Note: the PDK is modified. The flow below ran on ASAP7 with modified .lib files, in which the cells' delays, pin capacitances and power were randomly rescaled. The results are therefore not those of the original ASAP7. The other PDK files (.lef, .gds, wire RC) are unchanged.

<file path="src/rtl/countdown_timer.sv">
// countdown_timer: loadable down-counter with one-shot/periodic expiry and a saturating expiry counter.
// Latency: count = N on the edge that accepts start; expired is high for the cycle after edge start+N.
// Backpressure: load_ready is low in RUN, so a load offered then waits until the timer stops or finishes.
// Ports: clock/reset_n (async, active-low); load_valid/load_value/load_ready interval handshake;
//        start/stop/periodic level-sampled controls; count, expired, busy, expire_count status.
module countdown_timer #(
  parameter int unsigned     WIDTH     = 32,
  parameter longint unsigned MAX_VALUE = 2147483647,
  parameter int unsigned     EXP_CNT_W = 16
) (
  input  logic                 clock,
  input  logic                 reset_n,
  input  logic                 load_valid,
  input  logic [WIDTH-1:0]     load_value,
  output logic                 load_ready,
  input  logic                 start,
  input  logic                 stop,
  input  logic                 periodic,
  output logic [WIDTH-1:0]     count,
  output logic                 expired,
  output logic                 busy,
  output logic [EXP_CNT_W-1:0] expire_count
);

  localparam logic [WIDTH-1:0] MAX_V = WIDTH'(MAX_VALUE);

  typedef enum logic [2:0] {
    S_IDLE   = 3'd0,
    S_ARMED  = 3'd1,
    S_RUN    = 3'd2,
    S_PAUSED = 3'd3,
    S_DONE   = 3'd4
  } state_t;

  state_t               state_q, state_d;
  logic [WIDTH-1:0]     count_q, count_d;
  logic [WIDTH-1:0]     reload_q, reload_d;
  logic                 mode_q, mode_d;
  logic                 expired_q, expired_d;
  logic [EXP_CNT_W-1:0] expire_count_q, expire_count_d;
  logic                 load_fire;
  logic [WIDTH-1:0]     load_clamped;

  assign load_ready   = (state_q != S_RUN);
  assign busy         = (state_q == S_RUN);
  assign load_fire    = load_valid && load_ready;
  assign load_clamped = (load_value > MAX_V) ? MAX_V : load_value;

  always_comb begin
    state_d        = state_q;
    count_d        = count_q;
    reload_d       = reload_q;
    mode_d         = mode_q;
    expired_d      = 1'b0;
    expire_count_d = expire_count_q;

    if (load_fire) begin
      // A load always wins; a start in the same cycle is dropped.
      reload_d       = load_clamped;
      count_d        = load_clamped;
      expire_count_d = '0;
      state_d        = S_ARMED;
    end else begin
      unique case (state_q)
        S_IDLE: ;
        S_ARMED, S_DONE: begin
          if (start) begin
            count_d = reload_q;
            mode_d  = periodic;
            state_d = S_RUN;
          end
        end
        S_PAUSED: begin
          if (start) begin
            mode_d  = periodic;
            state_d = S_RUN;
          end
        end
        S_RUN: begin
          if (stop) begin
            state_d = S_PAUSED;
          end else if (count_q > WIDTH'(1)) begin
            count_d = count_q - WIDTH'(1);
          end else begin
            // count of 1 is a normal expiry; 0 only happens for a zero interval,
            // which can never reload, so it always finishes.
            expired_d = 1'b1;
            if (expire_count_q != '1) begin
              expire_count_d = expire_count_q + EXP_CNT_W'(1);
            end
            if (mode_q && (count_q == WIDTH'(1))) begin
              count_d = reload_q;
            end else begin
              count_d = '0;
              state_d = S_DONE;
            end
          end
        end
        default: state_d = S_IDLE;
      endcase
    end
  end

  always_ff @(posedge clock or negedge reset_n) begin
    if (!reset_n) begin
      state_q        <= S_IDLE;
      count_q        <= '0;
      reload_q       <= '0;
      mode_q         <= 1'b0;
      expired_q      <= 1'b0;
      expire_count_q <= '0;
    end else begin
      state_q        <= state_d;
      count_q        <= count_d;
      reload_q       <= reload_d;
      mode_q         <= mode_d;
      expired_q      <= expired_d;
      expire_count_q <= expire_count_d;
    end
  end

  assign count        = count_q;
  assign expired      = expired_q;
  assign expire_count = expire_count_q;

endmodule

</file>
<file path="config.mk">
export PLATFORM = asap7
export DESIGN_NAME = countdown_timer
export DESIGN_NICKNAME = d
export VERILOG_FILES = /design/src/rtl/countdown_timer.sv
export SDC_FILE = /design/constraint.sdc
export NUM_CORES = 1
export LEC_CHECK = 0
export BUFFER_PORTS_ARGS = -buffer_cell BUFx2_ASAP7_75t_R
export CAP_MARGIN = 5
export CORE_MARGIN = 1.2
export CORE_UTILIZATION = 30
export CORNER = TC
export CTS_CLUSTER_SIZE = 12
export DETAILED_ROUTE_END_ITERATION = 10
export PLACE_DENSITY = 0.59
export SLEW_MARGIN = 10
export SYNTH_ARGS = -nofsm -noshare
export SYNTH_HDL_FRONTEND = slang
export SYNTH_SLANG_ARGS = --single-unit
export TC_NLDM_LIB_FILES = /design/modified/asap7sc7p5t_AO_RVT_TT_nldm_211120.lib /design/modified/asap7sc7p5t_INVBUF_RVT_TT_nldm_220122.lib /design/modified/asap7sc7p5t_OA_RVT_TT_nldm_211120.lib /design/modified/asap7sc7p5t_SIMPLE_RVT_TT_nldm_211120.lib /design/modified/asap7sc7p5t_SEQ_RVT_TT_nldm_220123.lib
</file>
<file path="constraint.sdc">
# times in ps, capacitances in fF
create_clock -name clock -period 481 [get_ports clock]
set_input_delay 0 -clock clock [delete_from_list [all_inputs] [get_ports clock]]
set_output_delay 0 -clock clock [all_outputs]
set_load 2 [all_outputs]
</file>
<file path="asap7_excerpts/config.mk">
# From asap7/config.mk (excerpt)
# A value set with ?= is a default, which the design's own settings replace.
export DONT_USE_CELLS          = *x1p*_ASAP7* *xp*_ASAP7*
export DONT_USE_CELLS          += SDF* ICG*
export PLACE_DENSITY ?= 0.60
export MIN_ROUTING_LAYER       ?= M2
export MIN_CLK_ROUTING_LAYER   ?= M4
export MAX_ROUTING_LAYER       ?= M7
</file>
<file path="asap7_excerpts/tech.lef">
# From asap7/lef/asap7_tech_1x_201209.lef (excerpt)
LAYER M2
  TYPE ROUTING ;
  DIRECTION HORIZONTAL ;
  WIDTH 0.018 ;
  PITCH 0.045 0.036 ;
END M2
LAYER M3
  TYPE ROUTING ;
  DIRECTION VERTICAL ;
  PITCH 0.036 ;
  WIDTH 0.018 ;
END M3
LAYER M4
  TYPE ROUTING ;
  DIRECTION HORIZONTAL ;
  PITCH 0.048 ;
  WIDTH 0.024 ;
END M4
LAYER M5
  TYPE ROUTING ;
  DIRECTION VERTICAL ;
  PITCH 0.048 ;
  WIDTH 0.024 ;
END M5
LAYER M6
  TYPE ROUTING ;
  DIRECTION HORIZONTAL ;
  PITCH 0.064 ;
  WIDTH 0.032 ;
END M6
LAYER M7
  TYPE ROUTING ;
  DIRECTION VERTICAL ;
  PITCH 0.064 ;
  WIDTH 0.032 ;
  TYPE ROUTING ;
  DIRECTION VERTICAL ;
END M7
# From asap7/lef/asap7sc7p5t_28_R_1x_220121a.lef (excerpt)
SITE asap7sc7p5t
  CLASS CORE ;
  SIZE 0.054 BY 0.270 ;
END asap7sc7p5t
</file>
<file path="asap7_excerpts/setRC.tcl">
# From asap7/setRC.tcl (excerpt)
# kohm/um and fF/um, for estimates until the routed wires are extracted.
set_layer_rc -layer M2 -resistance 4.62311E-02 -capacitance 1.84542E-01
set_layer_rc -layer M3 -resistance 3.63251E-02 -capacitance 1.53955E-01
set_layer_rc -layer M4 -resistance 2.03083E-02 -capacitance 1.89434E-01
set_layer_rc -layer M5 -resistance 1.93005E-02 -capacitance 1.71593E-01
set_layer_rc -layer M6 -resistance 1.18619E-02 -capacitance 1.76146E-01
set_layer_rc -layer M7 -resistance 1.25311E-02 -capacitance 1.47030E-01
set_wire_rc -signal -resistance 3.23151E-02 -capacitance 1.73323E-01
set_wire_rc -clock -resistance 5.13971E-02 -capacitance 1.44549E-01
</file>
<file path="asap7_excerpts/modified/cells.lib">
/* modified .lib (not the original values) */
/* Excerpt of the modified library that the flow read. Cells: for some kinds of gate, the type with
   the most total area after synthesis of run 1. It also covers part of the worst setup path after
   synthesis of run 1. Delay tables are given for some arcs of that path, cut to the rows and
   columns near its slews and loads. Where several tables fit an arc's edges, the slowest sets its
   delay; tables that set no delay on this path are left out. Further tables are examples, with
   their first few index points only. All files have the units and conditions of the first.
   Everything else is left out. */
/* /design/modified/asap7sc7p5t_AO_RVT_TT_nldm_211120.lib (modified) */
library (asap7sc7p5t_AO_RVT_TT_nldm_211120) {
  delay_model : table_lookup;
  capacitive_load_unit (1,ff);
  leakage_power_unit : "1pW";
  time_unit : "1ps";
  voltage_unit : "1V";
  nom_voltage : 0.7;
  lu_table_template (delay_template_7x7_x1) {
    variable_1 : input_net_transition;
    variable_2 : total_output_net_capacitance;
  }
  power_lut_template (power_template_7x7_x1) {
    variable_1 : input_transition_time;
    variable_2 : total_output_net_capacitance;
  }
  cell (AO21x1_ASAP7_75t_R) {
    area : 0.08748;
    leakage_power () {
      value : 95.8531;
    }
    pin (Y) {
      direction : output;
      function : "(A1 * A2) + (B)";
      max_capacitance : 46.08;
      timing () {
        related_pin : "A1";
        timing_sense : positive_unate;
        timing_type : combinational;
        cell_rise (delay_template_7x7_x1) {
          index_1 ("5, 10");
          index_2 ("0.72, 1.44, 2.88");
          values ( \
            "10.4337, 12.4815, 16.2027", \
            "11.127, 13.1738, 16.8916" \
          );
        }
      }
      internal_power () {
        related_pin : "B";
        when : "(!A1 * !A2)";
        rise_power (power_template_7x7_x1) {
          index_1 ("5, 10");
          index_2 ("0.72, 1.44, 2.88");
          values ( \
            "0.110168, 0.114587, 0.118205", \
            "0.105634, 0.109803, 0.113554" \
          );
        }
      }
    }
    pin (A1) {
      direction : input;
      capacitance : 0.544905;
      rise_capacitance : 0.544905;
      fall_capacitance : 0.536529;
    }
    pin (A2) {
      direction : input;
      capacitance : 0.55862;
      rise_capacitance : 0.55862;
      fall_capacitance : 0.558218;
    }
    pin (B) {
      direction : input;
      capacitance : 0.559322;
      rise_capacitance : 0.55322;
      fall_capacitance : 0.559322;
    }
  }
}
/* /design/modified/asap7sc7p5t_INVBUF_RVT_TT_nldm_220122.lib (modified) */
library (asap7sc7p5t_INVBUF_RVT_TT_nldm_211120) {
  lu_table_template (delay_template_7x7_x1) {
    variable_1 : input_net_transition;
    variable_2 : total_output_net_capacitance;
  }
  cell (BUFx2_ASAP7_75t_R) {
    area : 0.0729;
    leakage_power () {
      value : 105.048;
    }
    pin (Y) {
      direction : output;
      function : "A";
      max_capacitance : 92.16;
    }
    pin (A) {
      direction : input;
      capacitance : 0.416738;
      rise_capacitance : 0.416738;
      fall_capacitance : 0.416699;
    }
  }
  cell (BUFx3_ASAP7_75t_R) {
    area : 0.08748;
    pin (Y) {
      direction : output;
      function : "A";
      max_capacitance : 92.16;
      timing () {
        related_pin : "A";
        timing_sense : positive_unate;
        timing_type : combinational;
        cell_fall (delay_template_7x7_x1) {
          index_1 ("5, 10, 20");
          index_2 ("2.88, 5.76, 11.52");
          values ( \
            "13.584, 16.2903, 21.0783", \
            "14.8078, 17.513, 22.3173", \
            "17.4502, 20.1404, 24.8228" \
          );
        }
      }
    }
    pin (A) {
      direction : input;
      capacitance : 0.49108;
      rise_capacitance : 0.49108;
      fall_capacitance : 0.491061;
    }
  }
  cell (INVx1_ASAP7_75t_R) {
    area : 0.04374;
    leakage_power () {
      value : 17.9056;
    }
    pin (Y) {
      direction : output;
      function : "!A";
      max_capacitance : 46.08;
      timing () {
        related_pin : "A";
        timing_sense : negative_unate;
        timing_type : combinational;
        cell_rise (delay_template_7x7_x1) {
          index_1 ("5, 10, 20");
          index_2 ("0.72, 1.44, 2.88");
          values ( \
            "5.59479, 7.97141, 12.6162", \
            "7.04648, 9.40888, 14.0234", \
            "9.39049, 12.3676, 17.1433" \
          );
        }
      }
    }
    pin (A) {
      direction : input;
      capacitance : 0.557935;
      rise_capacitance : 0.557935;
      fall_capacitance : 0.557682;
    }
  }
}
/* /design/modified/asap7sc7p5t_OA_RVT_TT_nldm_211120.lib (modified) */
library (asap7sc7p5t_OA_RVT_TT_nldm_211120) {
  lu_table_template (delay_template_7x7_x1) {
    variable_1 : input_net_transition;
    variable_2 : total_output_net_capacitance;
  }
  power_lut_template (power_template_7x7_x1) {
    variable_1 : input_transition_time;
    variable_2 : total_output_net_capacitance;
  }
  cell (OA21x2_ASAP7_75t_R) {
    area : 0.10206;
    leakage_power () {
      value : 88.911;
    }
    pin (Y) {
      direction : output;
      function : "(A1 * B) + (A2 * B)";
      max_capacitance : 92.16;
      timing () {
        related_pin : "A1";
        timing_sense : positive_unate;
        timing_type : combinational;
        cell_rise (delay_template_7x7_x1) {
          index_1 ("5, 10");
          index_2 ("1.44, 2.88");
          values ( \
            "24.4005, 28.6667", \
            "26.1599, 30.4232" \
          );
        }
      }
      internal_power () {
        related_pin : "B";
        when : "(!A1 * A2)";
        rise_power (power_template_7x7_x1) {
          index_1 ("5, 10");
          index_2 ("1.44, 2.88, 5.76");
          values ( \
            "0.308938, 0.323867, 0.339014", \
            "0.302351, 0.316831, 0.332365" \
          );
        }
      }
    }
    pin (A1) {
      direction : input;
      capacitance : 0.660074;
      rise_capacitance : 0.651103;
      fall_capacitance : 0.660074;
    }
    pin (A2) {
      direction : input;
      capacitance : 0.69602;
      rise_capacitance : 0.69487;
      fall_capacitance : 0.69602;
    }
    pin (B) {
      direction : input;
      capacitance : 0.681458;
      rise_capacitance : 0.681458;
      fall_capacitance : 0.672482;
    }
  }
}
/* /design/modified/asap7sc7p5t_SIMPLE_RVT_TT_nldm_211120.lib (modified) */
library (asap7sc7p5t_SIMPLE_RVT_TT_nldm_211120) {
  lu_table_template (delay_template_7x7_x1) {
    variable_1 : input_net_transition;
    variable_2 : total_output_net_capacitance;
  }
  cell (AND2x2_ASAP7_75t_R) {
    area : 0.08748;
    pin (Y) {
      direction : output;
      function : "(A * B)";
      max_capacitance : 92.16;
      timing () {
        related_pin : "B";
        timing_sense : positive_unate;
        timing_type : combinational;
        cell_rise (delay_template_7x7_x1) {
          index_1 ("5, 10, 20");
          index_2 ("1.44, 2.88");
          values ( \
            "19.969, 23.6897", \
            "21.6733, 25.3868", \
            "24.8128, 28.499" \
          );
        }
      }
    }
    pin (A) {
      direction : input;
      capacitance : 0.420494;
      rise_capacitance : 0.420494;
      fall_capacitance : 0.40899;
    }
    pin (B) {
      direction : input;
      capacitance : 0.4579;
      rise_capacitance : 0.457642;
      fall_capacitance : 0.4579;
    }
  }
  cell (AND3x1_ASAP7_75t_R) {
    area : 0.08748;
    leakage_power () {
      value : 75.57;
    }
    pin (Y) {
      direction : output;
      function : "(A * B * C)";
      max_capacitance : 46.08;
    }
    pin (A) {
      direction : input;
      capacitance : 0.513087;
      rise_capacitance : 0.512519;
      fall_capacitance : 0.513087;
    }
    pin (B) {
      direction : input;
      capacitance : 0.481123;
      rise_capacitance : 0.481123;
      fall_capacitance : 0.470758;
    }
    pin (C) {
      direction : input;
      capacitance : 0.480492;
      rise_capacitance : 0.480492;
      fall_capacitance : 0.469171;
    }
  }
  cell (AND5x2_ASAP7_75t_R) {
    area : 0.2916;
    pin (Y) {
      direction : output;
      function : "(A * B * C * D * E)";
      max_capacitance : 368.64;
      timing () {
        related_pin : "D";
        timing_sense : positive_unate;
        timing_type : combinational;
        cell_fall (delay_template_7x7_x1) {
          index_1 ("10, 20");
          index_2 ("5.76, 11.52");
          values ( \
            "37.6711, 47.9745", \
            "41.2937, 51.5848" \
          );
        }
      }
    }
    pin (A) {
      direction : input;
      capacitance : 0.867751;
      rise_capacitance : 0.862657;
      fall_capacitance : 0.867751;
    }
    pin (B) {
      direction : input;
      capacitance : 0.825605;
      rise_capacitance : 0.825605;
      fall_capacitance : 0.795903;
    }
    pin (C) {
      direction : input;
      capacitance : 0.850702;
      rise_capacitance : 0.850702;
      fall_capacitance : 0.820427;
    }
    pin (D) {
      direction : input;
      capacitance : 0.824428;
      rise_capacitance : 0.824428;
      fall_capacitance : 0.788812;
    }
    pin (E) {
      direction : input;
      capacitance : 0.813393;
      rise_capacitance : 0.813393;
      fall_capacitance : 0.77917;
    }
  }
  cell (NAND2x1_ASAP7_75t_R) {
    area : 0.08748;
    leakage_power () {
      value : 44.7054;
    }
    pin (Y) {
      direction : output;
      function : "(!A) + (!B)";
      max_capacitance : 46.08;
      timing () {
        related_pin : "A";
        timing_sense : negative_unate;
        timing_type : combinational;
        cell_rise (delay_template_7x7_x1) {
          index_1 ("5, 10, 20");
          index_2 ("0.72, 1.44");
          values ( \
            "7.8866, 10.1394", \
            "9.1903, 11.517", \
            "11.9705, 14.2534" \
          );
        }
      }
    }
    pin (A) {
      direction : input;
      capacitance : 0.841656;
      rise_capacitance : 0.841656;
      fall_capacitance : 0.810875;
    }
    pin (B) {
      direction : input;
      capacitance : 0.841781;
      rise_capacitance : 0.840517;
      fall_capacitance : 0.841781;
    }
  }
  cell (NOR2x1_ASAP7_75t_R) {
    area : 0.08748;
    leakage_power () {
      value : 57.444;
    }
    pin (Y) {
      direction : output;
      function : "(!A * !B)";
      max_capacitance : 46.08;
      timing () {
        related_pin : "A";
        timing_sense : negative_unate;
        timing_type : combinational;
        cell_rise (delay_template_7x7_x1) {
          index_1 ("5, 10, 20");
          index_2 ("0.72, 1.44, 2.88");
          values ( \
            "6.36236, 8.28569, 12.0747", \
            "7.39311, 9.33163, 13.1403", \
            "9.02966, 11.1867, 15.0158" \
          );
        }
      }
    }
    pin (A) {
      direction : input;
      capacitance : 0.961306;
      rise_capacitance : 0.925193;
      fall_capacitance : 0.961306;
    }
    pin (B) {
      direction : input;
      capacitance : 0.976493;
      rise_capacitance : 0.976493;
      fall_capacitance : 0.974122;
    }
  }
  cell (OR3x1_ASAP7_75t_R) {
    area : 0.08748;
    leakage_power () {
      value : 68.1627;
    }
    pin (Y) {
      direction : output;
      function : "(A) + (B) + (C)";
      max_capacitance : 46.08;
    }
    pin (A) {
      direction : input;
      capacitance : 0.591509;
      rise_capacitance : 0.591509;
      fall_capacitance : 0.589412;
    }
    pin (B) {
      direction : input;
      capacitance : 0.553062;
      rise_capacitance : 0.541743;
      fall_capacitance : 0.553062;
    }
    pin (C) {
      direction : input;
      capacitance : 0.553348;
      rise_capacitance : 0.540973;
      fall_capacitance : 0.553348;
    }
  }
  cell (OR4x1_ASAP7_75t_R) {
    area : 0.10206;
    pin (Y) {
      direction : output;
      function : "(A) + (B) + (C) + (D)";
      max_capacitance : 46.08;
      timing () {
        related_pin : "B";
        timing_sense : positive_unate;
        timing_type : combinational;
        cell_fall (delay_template_7x7_x1) {
          index_1 ("20, 40");
          index_2 ("1.44, 2.88");
          values ( \
            "48.2609, 55.9104", \
            "53.6281, 61.3246" \
          );
        }
      }
      timing () {
        related_pin : "D";
        timing_sense : positive_unate;
        timing_type : combinational;
        cell_fall (delay_template_7x7_x1) {
          index_1 ("20, 40");
          index_2 ("1.44, 2.88");
          values ( \
            "50.6086, 58.2613", \
            "54.5529, 62.167" \
          );
        }
      }
    }
    pin (A) {
      direction : input;
      capacitance : 0.596175;
      rise_capacitance : 0.596175;
      fall_capacitance : 0.592498;
    }
    pin (B) {
      direction : input;
      capacitance : 0.551855;
      rise_capacitance : 0.541074;
      fall_capacitance : 0.551855;
    }
    pin (C) {
      direction : input;
      capacitance : 0.547777;
      rise_capacitance : 0.537029;
      fall_capacitance : 0.547777;
    }
    pin (D) {
      direction : input;
      capacitance : 0.567232;
      rise_capacitance : 0.554792;
      fall_capacitance : 0.567232;
    }
  }
  cell (TIEHIx1_ASAP7_75t_R) {
    area : 0.04374;
    leakage_power () {
      value : 0.447185;
    }
    pin (H) {
      direction : output;
      function : "1";
    }
  }
  cell (XNOR2x1_ASAP7_75t_R) {
    area : 0.17496;
    leakage_power () {
      value : 144.056;
    }
    pin (Y) {
      direction : output;
      function : "(A * B) + (!A * !B)";
      max_capacitance : 46.08;
      timing () {
        related_pin : "B";
        timing_sense : negative_unate;
        timing_type : combinational;
        when : "!A";
        cell_rise (delay_template_7x7_x1) {
          index_1 ("10, 20, 40");
          index_2 ("0.72, 1.44");
          values ( \
            "11.5028, 14.4283", \
            "13.9732, 17.0987", \
            "17.5456, 21.2578" \
          );
        }
      }
    }
    pin (A) {
      direction : input;
      capacitance : 1.74749;
      rise_capacitance : 1.70931;
      fall_capacitance : 1.74749;
    }
    pin (B) {
      direction : input;
      capacitance : 1.7438;
      rise_capacitance : 1.73126;
      fall_capacitance : 1.7438;
    }
  }
}
/* /design/modified/asap7sc7p5t_SEQ_RVT_TT_nldm_220123.lib (modified) */
library (asap7sc7p5t_SEQ_RVT_TT_nldm_220123) {
  lu_table_template (delay_template_7x7) {
    variable_1 : input_net_transition;
    variable_2 : total_output_net_capacitance;
  }
  power_lut_template (passive_power_template_7x1) {
    variable_1 : input_transition_time;
  }
  cell (DFFASRHQNx1_ASAP7_75t_R) {
    area : 0.37908;
    leakage_power () {
      value : 178.904;
    }
    pin (QN) {
      direction : output;
      function : "IQN";
      max_capacitance : 46.08;
      timing () {
        related_pin : "CLK";
        timing_sense : non_unate;
        timing_type : rising_edge;
        cell_fall (delay_template_7x7) {
          index_1 ("5, 10");
          index_2 ("1.44, 2.88, 5.76");
          values ( \
            "38.3678, 44.3626, 53.2259", \
            "39.5062, 45.504, 54.3672" \
          );
        }
      }
    }
    pin (CLK) {
      direction : input;
      capacitance : 0.476786;
      rise_capacitance : 0.476786;
      fall_capacitance : 0.474929;
      internal_power () {
        when : "(!D * !RESETN * !SETN * !QN)";
        rise_power (passive_power_template_7x1) {
          index_1 ("5, 10, 20");
          values ( \
            "0.288375, 0.285237, 0.279966" \
          );
        }
      }
    }
    pin (D) {
      direction : input;
      capacitance : 0.578529;
      rise_capacitance : 0.578529;
      fall_capacitance : 0.575518;
    }
    pin (RESETN) {
      direction : input;
      capacitance : 0.761984;
      rise_capacitance : 0.761984;
      fall_capacitance : 0.759444;
    }
    pin (SETN) {
      direction : input;
      capacitance : 1.11183;
      rise_capacitance : 1.10956;
      fall_capacitance : 1.11183;
    }
    ff (IQN,IQNN) {
      clear : "!SETN";
      clocked_on : "CLK";
      next_state : "!D";
      preset : "!RESETN";
    }
  }
}
</file>
# results with the modified .lib
* The excerpt's cells in the synthesized netlist of run 1
Cells by type:
- DFFASRHQNx1 | number 84, area 31.843 um^2
- OA21x2 | number 54, area 5.511 um^2
- AO21x1 | number 51, area 4.461 um^2
- INVx1 | number 91, area 3.980 um^2
- AND3x1 | number 39, area 3.412 um^2
- OR3x1 | number 38, area 3.324 um^2
- BUFx2 | number 40, area 2.916 um^2
- AND2x2 | number 25, area 2.187 um^2
- NAND2x1 | number 18, area 1.575 um^2
- OR4x1 | number 10, area 1.021 um^2
- NOR2x1 | number 8, area 0.700 um^2
- XNOR2x1 | number 4, area 0.700 um^2
- AND5x2 | number 2, area 0.583 um^2
- BUFx3 | number 3, area 0.262 um^2
- TIEHIx1 | number 1, area 0.044 um^2
- types not in the excerpt (23) | number 137, area 17.044 um^2
- total | number 605, area 79.563 um^2

* Cell delays on the worst setup path before layout of run 1
Ideal clock, no wire load.
Launch: path type register to register, clock arrival at the launching flip-flop 0.0 ps
Arcs:
- DFFASRHQNx1 | pins CLK->QN, transitions rise->fall, slew at the input 0.0 ps, output load 2.40 fF, arc delay 41.2 ps, output arrival 41.2 ps
- OR4x1 | pins D->Y, transitions fall->fall, slew at the input 22.9 ps, output load 2.16 fF, arc delay 55.0 ps, output arrival 96.2 ps
- OR4x1 | pins B->Y, transitions fall->fall, slew at the input 27.8 ps, output load 2.12 fF, arc delay 54.0 ps, output arrival 150.2 ps
- OR5x1 | pins E->Y, transitions fall->fall, slew at the input 27.5 ps, output load 0.49 fF, arc delay 55.9 ps, output arrival 206.1 ps
- BUFx3 | pins A->Y, transitions fall->fall, slew at the input 16.8 ps, output load 5.61 fF, arc delay 19.1 ps, output arrival 225.3 ps
- AND5x2 | pins D->Y, transitions fall->fall, slew at the input 12.4 ps, output load 2.30 fF, arc delay 32.4 ps, output arrival 257.6 ps
- XNOR2x1 | pins B->Y, transitions fall->rise, slew at the input 14.4 ps, output load 0.46 fF, arc delay 11.5 ps, output arrival 269.1 ps
- AND2x2 | pins B->Y, transitions rise->rise, slew at the input 16.3 ps, output load 0.58 fF, arc delay 21.4 ps, output arrival 290.5 ps
At the end point: arrival 290.5 ps, required time 468.6 ps, slack 178.1 ps

# results with the modified .lib
==> metrics.yaml, run 1 <==
cp.arrival_ps: 383
drtIter0Drc: 185
dpl_cell_area_um2: 90.5
grt_max_degree: 62
min_from: "load_value[13]"
vias_per_cell: 7.29
grt.overflow.total: 0
path_clk_slew_ps: 21
reg2reg_to: "expire_count[7]"
drtAntennaViolNets: 0
core_um2: 258
critPathKind: "reg2reg"
tightestPinTransition_ps: 220
die_area_um2: 349
cts_max_path_buffers: 2
maxCapViolations: 0
whs_path_depth: 4
synth_cell_types: 38
grt_pass1_wl_um: 3090
leakagePower_nw: 42.4
crit_chain: "OR4x1, OR4x1, OR5x1, AND5x2, XNOR2x1, AND2x2"
reg2reg_depth: 6
synth.cell_area_um2: 79.6
fp-row-count: 59
fmax_mhz: 2860
n_antenna_cell: 0
synth_seq_cells: 84
grt_pass1_vias: 5854
area_delta_synth_final_pct: 18.2
irDropWorstVdd_mv: 3.86
period_share: 0.727
syn_area_per_cell_um2: 0.132
cts_tree: "built"
path_buf_inv: 0
crit_top_cell: "OR4x1"
cts.repair.resized: 0
clockRootBuffer: "BUFx4"
drive_gt1_frac: 0.315
drc_errors: 0
critical_path.max_fanout: 8
critPathLaunch: "expire_count[3]"
finClkSkew_ps: 3.70
critPathCaptureType: "flop"
period_needed_ps: 350
synthCells: 605
final_hold_viol_count: 0
r2r_setup_slack_ps: 131
tns_ps: 0
dp_hpwl_um: 1440
yosysWarnings: 1
r2r-start: "expire_count[3]"
async_flop_share: 1.00
worstPathRequired_ps: 514
final_area_um2: 94.0
drt_first_pass_iters: 4
die_x_um: 18.7
layout_commonest_cell: "BUFx2"
pin_count: 89
critical-path-top-delay-family: "simple AND/OR/NAND/NOR gates"
slew_headroom: 0.312
min_to: "count[13]"
wire_per_inst_um: 2.27
num_vias: 6507
rsz0062_at_grt: "false"
max_stage_delay_ps: 89
yosysSeqAreaShare: 0.400
synthFlopType: "DFFASRHQNx1"
grtUsageTotal: 0.0695
nNetsFinal: 808
cpMaxStageDelayCell: "OR5x1"
cts_buffers: 9
drt-total-wl_um: 2030
power_density_mw_per_mm2: 11900
clk_latency_ps: 46
io_buffers: 88
die_h_um: 18.7
final_cell_mix: "107 x BUFx2, 91 x INVx1, 84 x DFFASRHQNx1, 84 x TIEHIx1, 54 x OA21x2"
start_util: 0.308
total_power_mw: 1.12
critPathLaunchType: "flop"
cts_max_level: 3
setup_violations: 0
cts.sinks: 84
outcome: "finished clean"
gp_congestion: 0.551
hold_class: "in2reg"
maxSlewViolCount: 0
-- cells by family (layout without fill, tap and decap cells) --
| kind of cell | count (synthesis) | after routing | synth area share |
|---|---|---|---|
| AO/OA/AOI/OAI | 188 | 188 | 0.267 |
| XOR/XNOR | 6 | 6 | 0.0128 |
| buffers and inverters | 134 | 221 | 0.0900 |
| flip-flops | 84 | 84 | 0.400 |
| other | 1 | 84 | 0.000550 |
| AND/OR/NAND/NOR | 192 | 192 | 0.230 |
-- stage by stage --
| step | cells | utilization | hold slack, ps | setup slack (ps) |
|---|---|---|---|---|
| 2_1_floorplan | 688 | - | -14.0 | 178 |
| 3_3_place_gp | 858 | 0.351 | 24.7 | 137 |
| 3_5_place_dp | 858 | 0.351 | 25.4 | 135 |
| 4_1_cts | 892 | 0.364 | 0.205 | 131 |
| 5_1_grt | 893 | 0.364 | 0.658 | 118 |
| 6_report | 893 | 0.364 | 2.28 | 131 |
-- worst max path at each step --
stage | to | cells after the start
2_1_floorplan | expire_count[7] | 7
3_3_place_gp | expire_count[7] | 6
3_5_place_dp | expire_count[7] | 6
4_1_cts | expire_count[7] | 6
5_1_grt | expire_count[7] | 6
6_report | expire_count[7] | 6
-- final cells by class --
cell class	count	area, um2
well taps	118	3.44
tie cells	84	3.67
clock inverters	3	0.248
clock buffers	13	1.85
inverters	91	3.98
fillers	1340	164
flip-flops and latches	84	31.8
multi-input cells	386	40.5
repair buffers	114	8.47
-- Yosys cell counts (all sizes together), types with 8 or more instances --
library cell,n,area share
INV,91,0.050
NOR2,8,0.0088
OR4,10,0.013
OR3,38,0.042
AND2,26,0.029
AO21,51,0.056
DFFASRHQN,84,0.40
OA21,54,0.069
AO221,13,0.024
AOI21,18,0.026
OAI21,15,0.022
AND4,24,0.031
AND3,40,0.044
AND5,12,0.022
OR2,12,0.013
AO22,8,0.013
NAND2,18,0.020
BUF,43,0.040
-- state kept, by name, indices dropped and copies added, names as in the netlist --
signal        flops
count            32
expire_count     16
expired           1
mode_q            1
reload_q         31
state_q           3
-- metal layers --
metal | vias to the layer above | share of wire | GRT usage | wire [um]
M7 | - | 0 | 0 | 0
M6 | 0 | 0 | 0 | 0
M5 | 2 | 0.046 | 0.0235 | 93
M4 | 71 | 0.079 | 0.0182 | 161
M3 | 360 | 0.45 | 0.131 | 922
M2 | 3693 | 0.42 | 0.169 | 849
M1 | 2381 | - | - | -
-- what timing repair did --
item | in CTS | in global routing
hold endpoints to repair | 12 | 1
hold buffers | 18 | 1
setup buffers | 0 | 0
-- worst reg2reg max path, delay by kind of cell, from the launching register on --
family,cells,stage delay (ps)
DFF,1,47
and+or+nand+nor,5,280
xor gates and xnor gates,1,12
-- report_power, final --
group / total (mW) / switching, mW / internal [mW] / leakage (nW)
sequential: 0.372 / 0.0738 / 0.298 / 9.24
combinational: 0.570 / 0.261 / 0.309 / 31.1
clock: 0.182 / 0.0760 / 0.106 / 2.03
No activity file was read; power rests on OpenSTA's default activity.
==> inputs of run 2 (changes only) <==
- PLACE_DENSITY: 0.59 -> 0.61
- clock period: 481 -> 290 ps (I/O delays scaled with it)
# results with the modified .lib
==> metrics.yaml, run 2 (same netlist as run 1, synthesis figures left out) <==
grtUsageTotal: 0.0744  # +0.00493
critPathCaptureType: "flop"
final_cell_mix: "113 x BUFx2, 91 x INVx1, 84 x DFFASRHQNx1, 84 x TIEHIx1, 79 x BUFx3"
grt_pass1_vias: 6251  # +6.8%
instances_no_fill: 979  # +9.6%
drive_gt1_frac: 0.387  # +0.0719
drt_first_pass_iters: 4  # unchanged
irDropWorstVdd_mv: 6.57  # +70%
grt_pass1_wl_um: 3290  # +6.5%
die_area_um2: 349  # unchanged
start_util: 0.308  # unchanged
grt.overflow.total: 0  # unchanged
maxSlewViolCount: 0  # unchanged
drtIter0Drc: 148  # -20%
fillers: 1410  # +5.2%
area_delta_synth_final_pct: 28.7
num_vias: 6813  # +4.7%
critPathLaunchType: "flop"
fp-row-count: 59  # unchanged
slew_headroom: 0.641  # +0.328
gp_congestion: 0.594  # +7.8%
die_h_um: 18.7  # unchanged
clk_latency_ps: 47  # about the same
fmax_mhz: 3520  # +23%
critical_path.max_fanout: 10  # +2
finClkSkew_ps: 4.38  # +0.676 ps
final_hold_viol_count: 0  # unchanged
cts_max_path_buffers: 2  # unchanged
max_stage_delay_ps: 49  # -40 ps
grt_max_degree: 32  # -48%
vias_per_cell: 6.96  # -4.5%
wire_per_inst_um: 2.19  # -3.5%
critPathKind: "reg2reg"
outcome: "finished clean"
drtAntennaViolNets: 0  # unchanged
crit_chain: "OR4x1, OR4x1, OR5x1, BUFx6f, AND2x4, BUFx4f, AND3x1, AO21x1"
clockRootBuffer: "BUFx4"
core_um2: 258  # unchanged
n_antenna_cell: 0  # unchanged
cts_tree: "built"
die_x_um: 18.7  # unchanged
cpMaxStageDelayCell: "OR4x1"
cts_buffers: 9  # unchanged
dp_cells: 936  # +9.1%
critical-path-top-delay-family: "simple AND/OR/NAND/NOR gates"
path_buf_inv: 2  # +2
drt-total-wl_um: 2140  # +5.8%
maxCapViolations: 0  # unchanged
dp_hpwl_um: 1620  # +13%
period_needed_ps: 284  # -66.1 ps
tns_ps: 0  # unchanged
drc_errors: 0  # unchanged
worstPathRequired_ps: 333  # -181 ps
cts.sinks: 84  # unchanged
power_density_mw_per_mm2: 19900  # +67%
period_share: 0.979  # +0.251
pin_count: 89  # unchanged
largest_reg_flops: 32  # unchanged
setup_violations: 0  # unchanged
crit_top_cell: "OR4x1"
hold_class: "in2reg"
tightestPinTransition_ps: 115  # -105 ps
cts_max_level: 3  # unchanged
rsz0062_at_grt: "true"
layout_commonest_cell: "BUFx2"
path_clk_slew_ps: 23  # +2 ps
nNetsFinal: 894  # +11%
io_buffers: 88  # unchanged
cp.arrival_ps: 327  # -56 ps
leakagePower_nw: 52.4  # +23%
==> run 2: changes by cell type in the layout (fill, tap and decap cells not counted), moves of 2 or more <==
cell	before	now
INVx3	2	0
BUFx6f	1	9
BUFx2	107	113
BUFx3	7	79
INVx5	1	3
BUFx10	2	0
==> run 2: per-stage QoR <==
step,instance area (um2),hold slack (ps),util,power [mW],worst slack (ps)
6_report,102,1.30,0.397,2.04,6.23
5_1_grt,102,0.296,0.397,2.11,-0.114
4_1_cts,102,0.376,0.395,2.04,4.66
3_5_place_dp,98.1,24.8,0.380,1.76,7.05
3_3_place_gp,98.1,24.5,0.380,1.75,9.23
2_1_floorplan,83.6,-14.0,-,1.40,-1.53
==> run 2: what timing repair did <==
item / CTS / global route
setup endpoints to repair: 0 / 6
hold endpoints to repair: 49 / 1
hold buffers: 24 / 1
setup buffers: 0 / 2
gates resized for setup: 0 / 2
==> run 2: worst min-delay path, cell delays in order <==
cell	delay [ps]
BUFx2	10
OR3x1	16
OA21x2	20
==> run 2: cell type report <==
type                            instances  area [um2]  area share
Multi-Input combinational cell        386        40.9       0.399
Sequential cell                        84        31.8       0.311
Timing Repair Buffer                  200        16.4       0.160
Inverter                               91        3.98      0.0389
Tie cell                               84        3.67      0.0359
Tap cell                              118        3.44      0.0336
Clock buffer                           12        1.53      0.0150
Clock inverter                          4       0.627     0.00612
==> run 2: worst paths after layout <==
path,slack [ps],end,cells after the start,startpoint
max in group asynchronous,233,count[10],5,reset_n
min reg2reg,36,reload_q[21],1,reload_q[21]
min,1,reload_q[14],3,load_value[14]
max,6,expire_count[5],8,expire_count[3]
min in group asynchronous,8,reload_q[11],5,reset_n
max reg2reg,6,expire_count[5],8,expire_count[3]
==> run 2: metal layers <==
metal  vias up  GRT usage  wire length (um)
M1        2553          -                 -
M2        3788      0.186               896
M3         413      0.141               988
M4          59     0.0191               196
M5           0     0.0191                63
M6           0          0                 0
M7           -          0                 0
==> run 2: power breakdown <==
part | switching, mW | internal, mW | total [mW]
Combinational | 0.533 | 0.679 | 1.21
Sequential | 0.0507 | 0.493 | 0.544
Clock | 0.132 | 0.150 | 0.282
Total | 0.716 | 1.32 | 2.04
==> inputs of run 3 (changes only) <==
- RECOVER_POWER: not set -> 100
# results with the modified .lib
==> metrics.yaml, run 3 (same netlist as run 1, synthesis figures left out) <==
outcome: "finished clean"
fillers: 1422  # +0.85%
finClkSkew_ps: 4.43  # +0.0538 ps
drtAntennaViolNets: 0  # unchanged
layout_commonest_cell: "BUFx2"
wire_per_inst_um: 2.19  # about the same
setup_violations: 0  # unchanged
hold_ws_ps: 2.01  # +0.713 ps
reg2reg_to: "expire_count[7]"
cts_buffers: 9  # unchanged
final_cell_mix: "161 x BUFx2, 91 x INVx1, 84 x DFFASRHQNx1, 84 x TIEHIx1, 54 x OA21x2"
critPathCaptureType: "flop"
grt_pass1_wl_um: 3290  # unchanged
max_stage_delay_ps: 52  # +3 ps
cpMaxStageDelayCell: "AND5x1"
slew_headroom: 0.637  # -0.00414
gp_congestion: 0.594  # unchanged
clockRootBuffer: "BUFx4"
leakagePower_nw: 50.7  # -3.2%
cts_tree: "built"
fp-row-count: 59  # unchanged
path_clk_slew_ps: 21  # about the same
dp_hpwl_um: 1620  # unchanged
maxSlewViolCount: 0  # unchanged
area_delta_synth_final_pct: 27.7
clk_latency_ps: 47  # about the same
irDropWorstVdd_mv: 6.37  # -2.9%
cp.arrival_ps: 317  # -10 ps
critical_path.max_fanout: 6  # -4
fmax_mhz: 3520  # about the same
tightestPinTransition_ps: 116  # +1.32 ps
largest_reg_flops: 32  # unchanged
critPathKind: "reg2reg"
core_um2: 258  # unchanged
drive_gt1_frac: 0.387  # unchanged
crit_top_cell: "AND5x1"
nNetsFinal: 894  # unchanged
die_area_um2: 349  # unchanged
grt.overflow.total: 0  # unchanged
cts.sinks: 84  # unchanged
drt_first_pass_iters: 4  # unchanged
period_needed_ps: 284  # +0.199 ps
crit_chain: "AND5x1, AND5x1, AND3x4, AND5x2, XNOR2x1, AND2x2"
rsz0062_at_grt: "true"
io_buffers: 88  # unchanged
vias_per_cell: 6.97  # +0.21%
whs_path_depth: 3  # unchanged
path_buf_inv: 0  # -2
grt_max_degree: 32  # unchanged
period_share: 0.979  # about the same
final_hold_viol_count: 0  # unchanged
dpl_cell_area_um2: 98.1  # unchanged
start_util: 0.308  # unchanged
critPathLaunchType: "flop"
reg2reg_depth: 6  # -2
num_vias: 6827  # +0.21%
n_antenna_cell: 0  # unchanged
pin_count: 89  # unchanged
grt_use_m4: 0.0191  # unchanged
die_h_um: 18.7  # unchanged
power_density_mw_per_mm2: 19700  # -1.1%
maxCapViolations: 0  # unchanged
drt-total-wl_um: 2150  # about the same
min_from: "load_value[14]"
r2r-start: "count[29]"
final_area_um2: 102  # -0.74%
critical-path-top-delay-family: "simple AND/OR/NAND/NOR gates"
drc_errors: 0  # unchanged
grt_pass1_vias: 6251  # unchanged
final_util: 0.394  # -0.00294
grt-busiest-layer: "M2"
grtUsageTotal: 0.0744  # unchanged
cts_max_level: 3  # unchanged
min_to: "reload_q[14]"
hold_class: "in2reg"
drtIter0Drc: 130  # -12%
worstPathRequired_ps: 323  # -11 ps
r2r_setup_slack_ps: 6  # about the same
die_x_um: 18.7  # unchanged
cts_max_path_buffers: 2  # unchanged
grt_util_m3: 0.141  # unchanged
gr-usage-m2: 0.186  # unchanged
tns_ps: 0  # unchanged
run 3: worst max path at each step:
stage                                from               end  depth (start not counted)
final                           count[29]   expire_count[7]                          6
after global routing            count[29]   expire_count[7]                          6
after CTS                 expire_count[3]  expire_count[14]                          8
after detailed placement  expire_count[3]  expire_count[14]                          8
after global placement    expire_count[3]  expire_count[14]                          8
after floorplan           expire_count[0]   expire_count[7]                          7
run 3: area by class of cell:
type / instances / area, um2 / area share
Sequential cell: 84 / 31.8 / 0.313
Tie cell: 84 / 3.67 / 0.0362
Clock inverter: 4 / 0.627 / 0.00617
Multi-Input combinational cell: 386 / 40.9 / 0.402
Clock buffer: 12 / 1.53 / 0.0151
Inverter: 91 / 3.98 / 0.0392
Tap cell: 118 / 3.44 / 0.0339
Timing Repair Buffer: 200 / 15.6 / 0.154
run 3: tightest hold or removal path, stage by stage:
cell    delay, ps
BUFx2          10
OR3x1          16
OA21x2         20
run 3: through the flow:
step | setup WS [ps] | total power, mW | std cells
2_1_floorplan | -1.53 | 1.40 | 688
3_3_place_gp | 9.23 | 1.75 | 936
3_5_place_dp | 7.05 | 1.76 | 936
4_1_cts | 4.66 | 2.04 | 976
5_1_grt | -0.114 | 2.07 | 979
6_report | 6.03 | 2.00 | 979
run 3: where the power goes:
part | switching (mW) | total [mW] | internal (mW)
sequential | 0.0491 | 0.542 | 0.493
combinational | 0.532 | 1.18 | 0.644
clock | 0.132 | 0.281 | 0.150
run 3: what timing repair did:
action,CTS,global route
gates resized for setup,0,2
setup endpoints to repair,0,6
setup buffers,0,2
hold buffers,24,1
hold endpoints to repair,49,1
run 3: routing by layer:
layer | wire [um] | share of wire | vias to the layer above
M7 | 0 | 0 | -
M6 | 0 | 0 | 0
M5 | 66 | 0.031 | 0
M4 | 197 | 0.092 | 68
M3 | 988 | 0.46 | 429
M2 | 893 | 0.42 | 3777
M1 | - | - | 2553
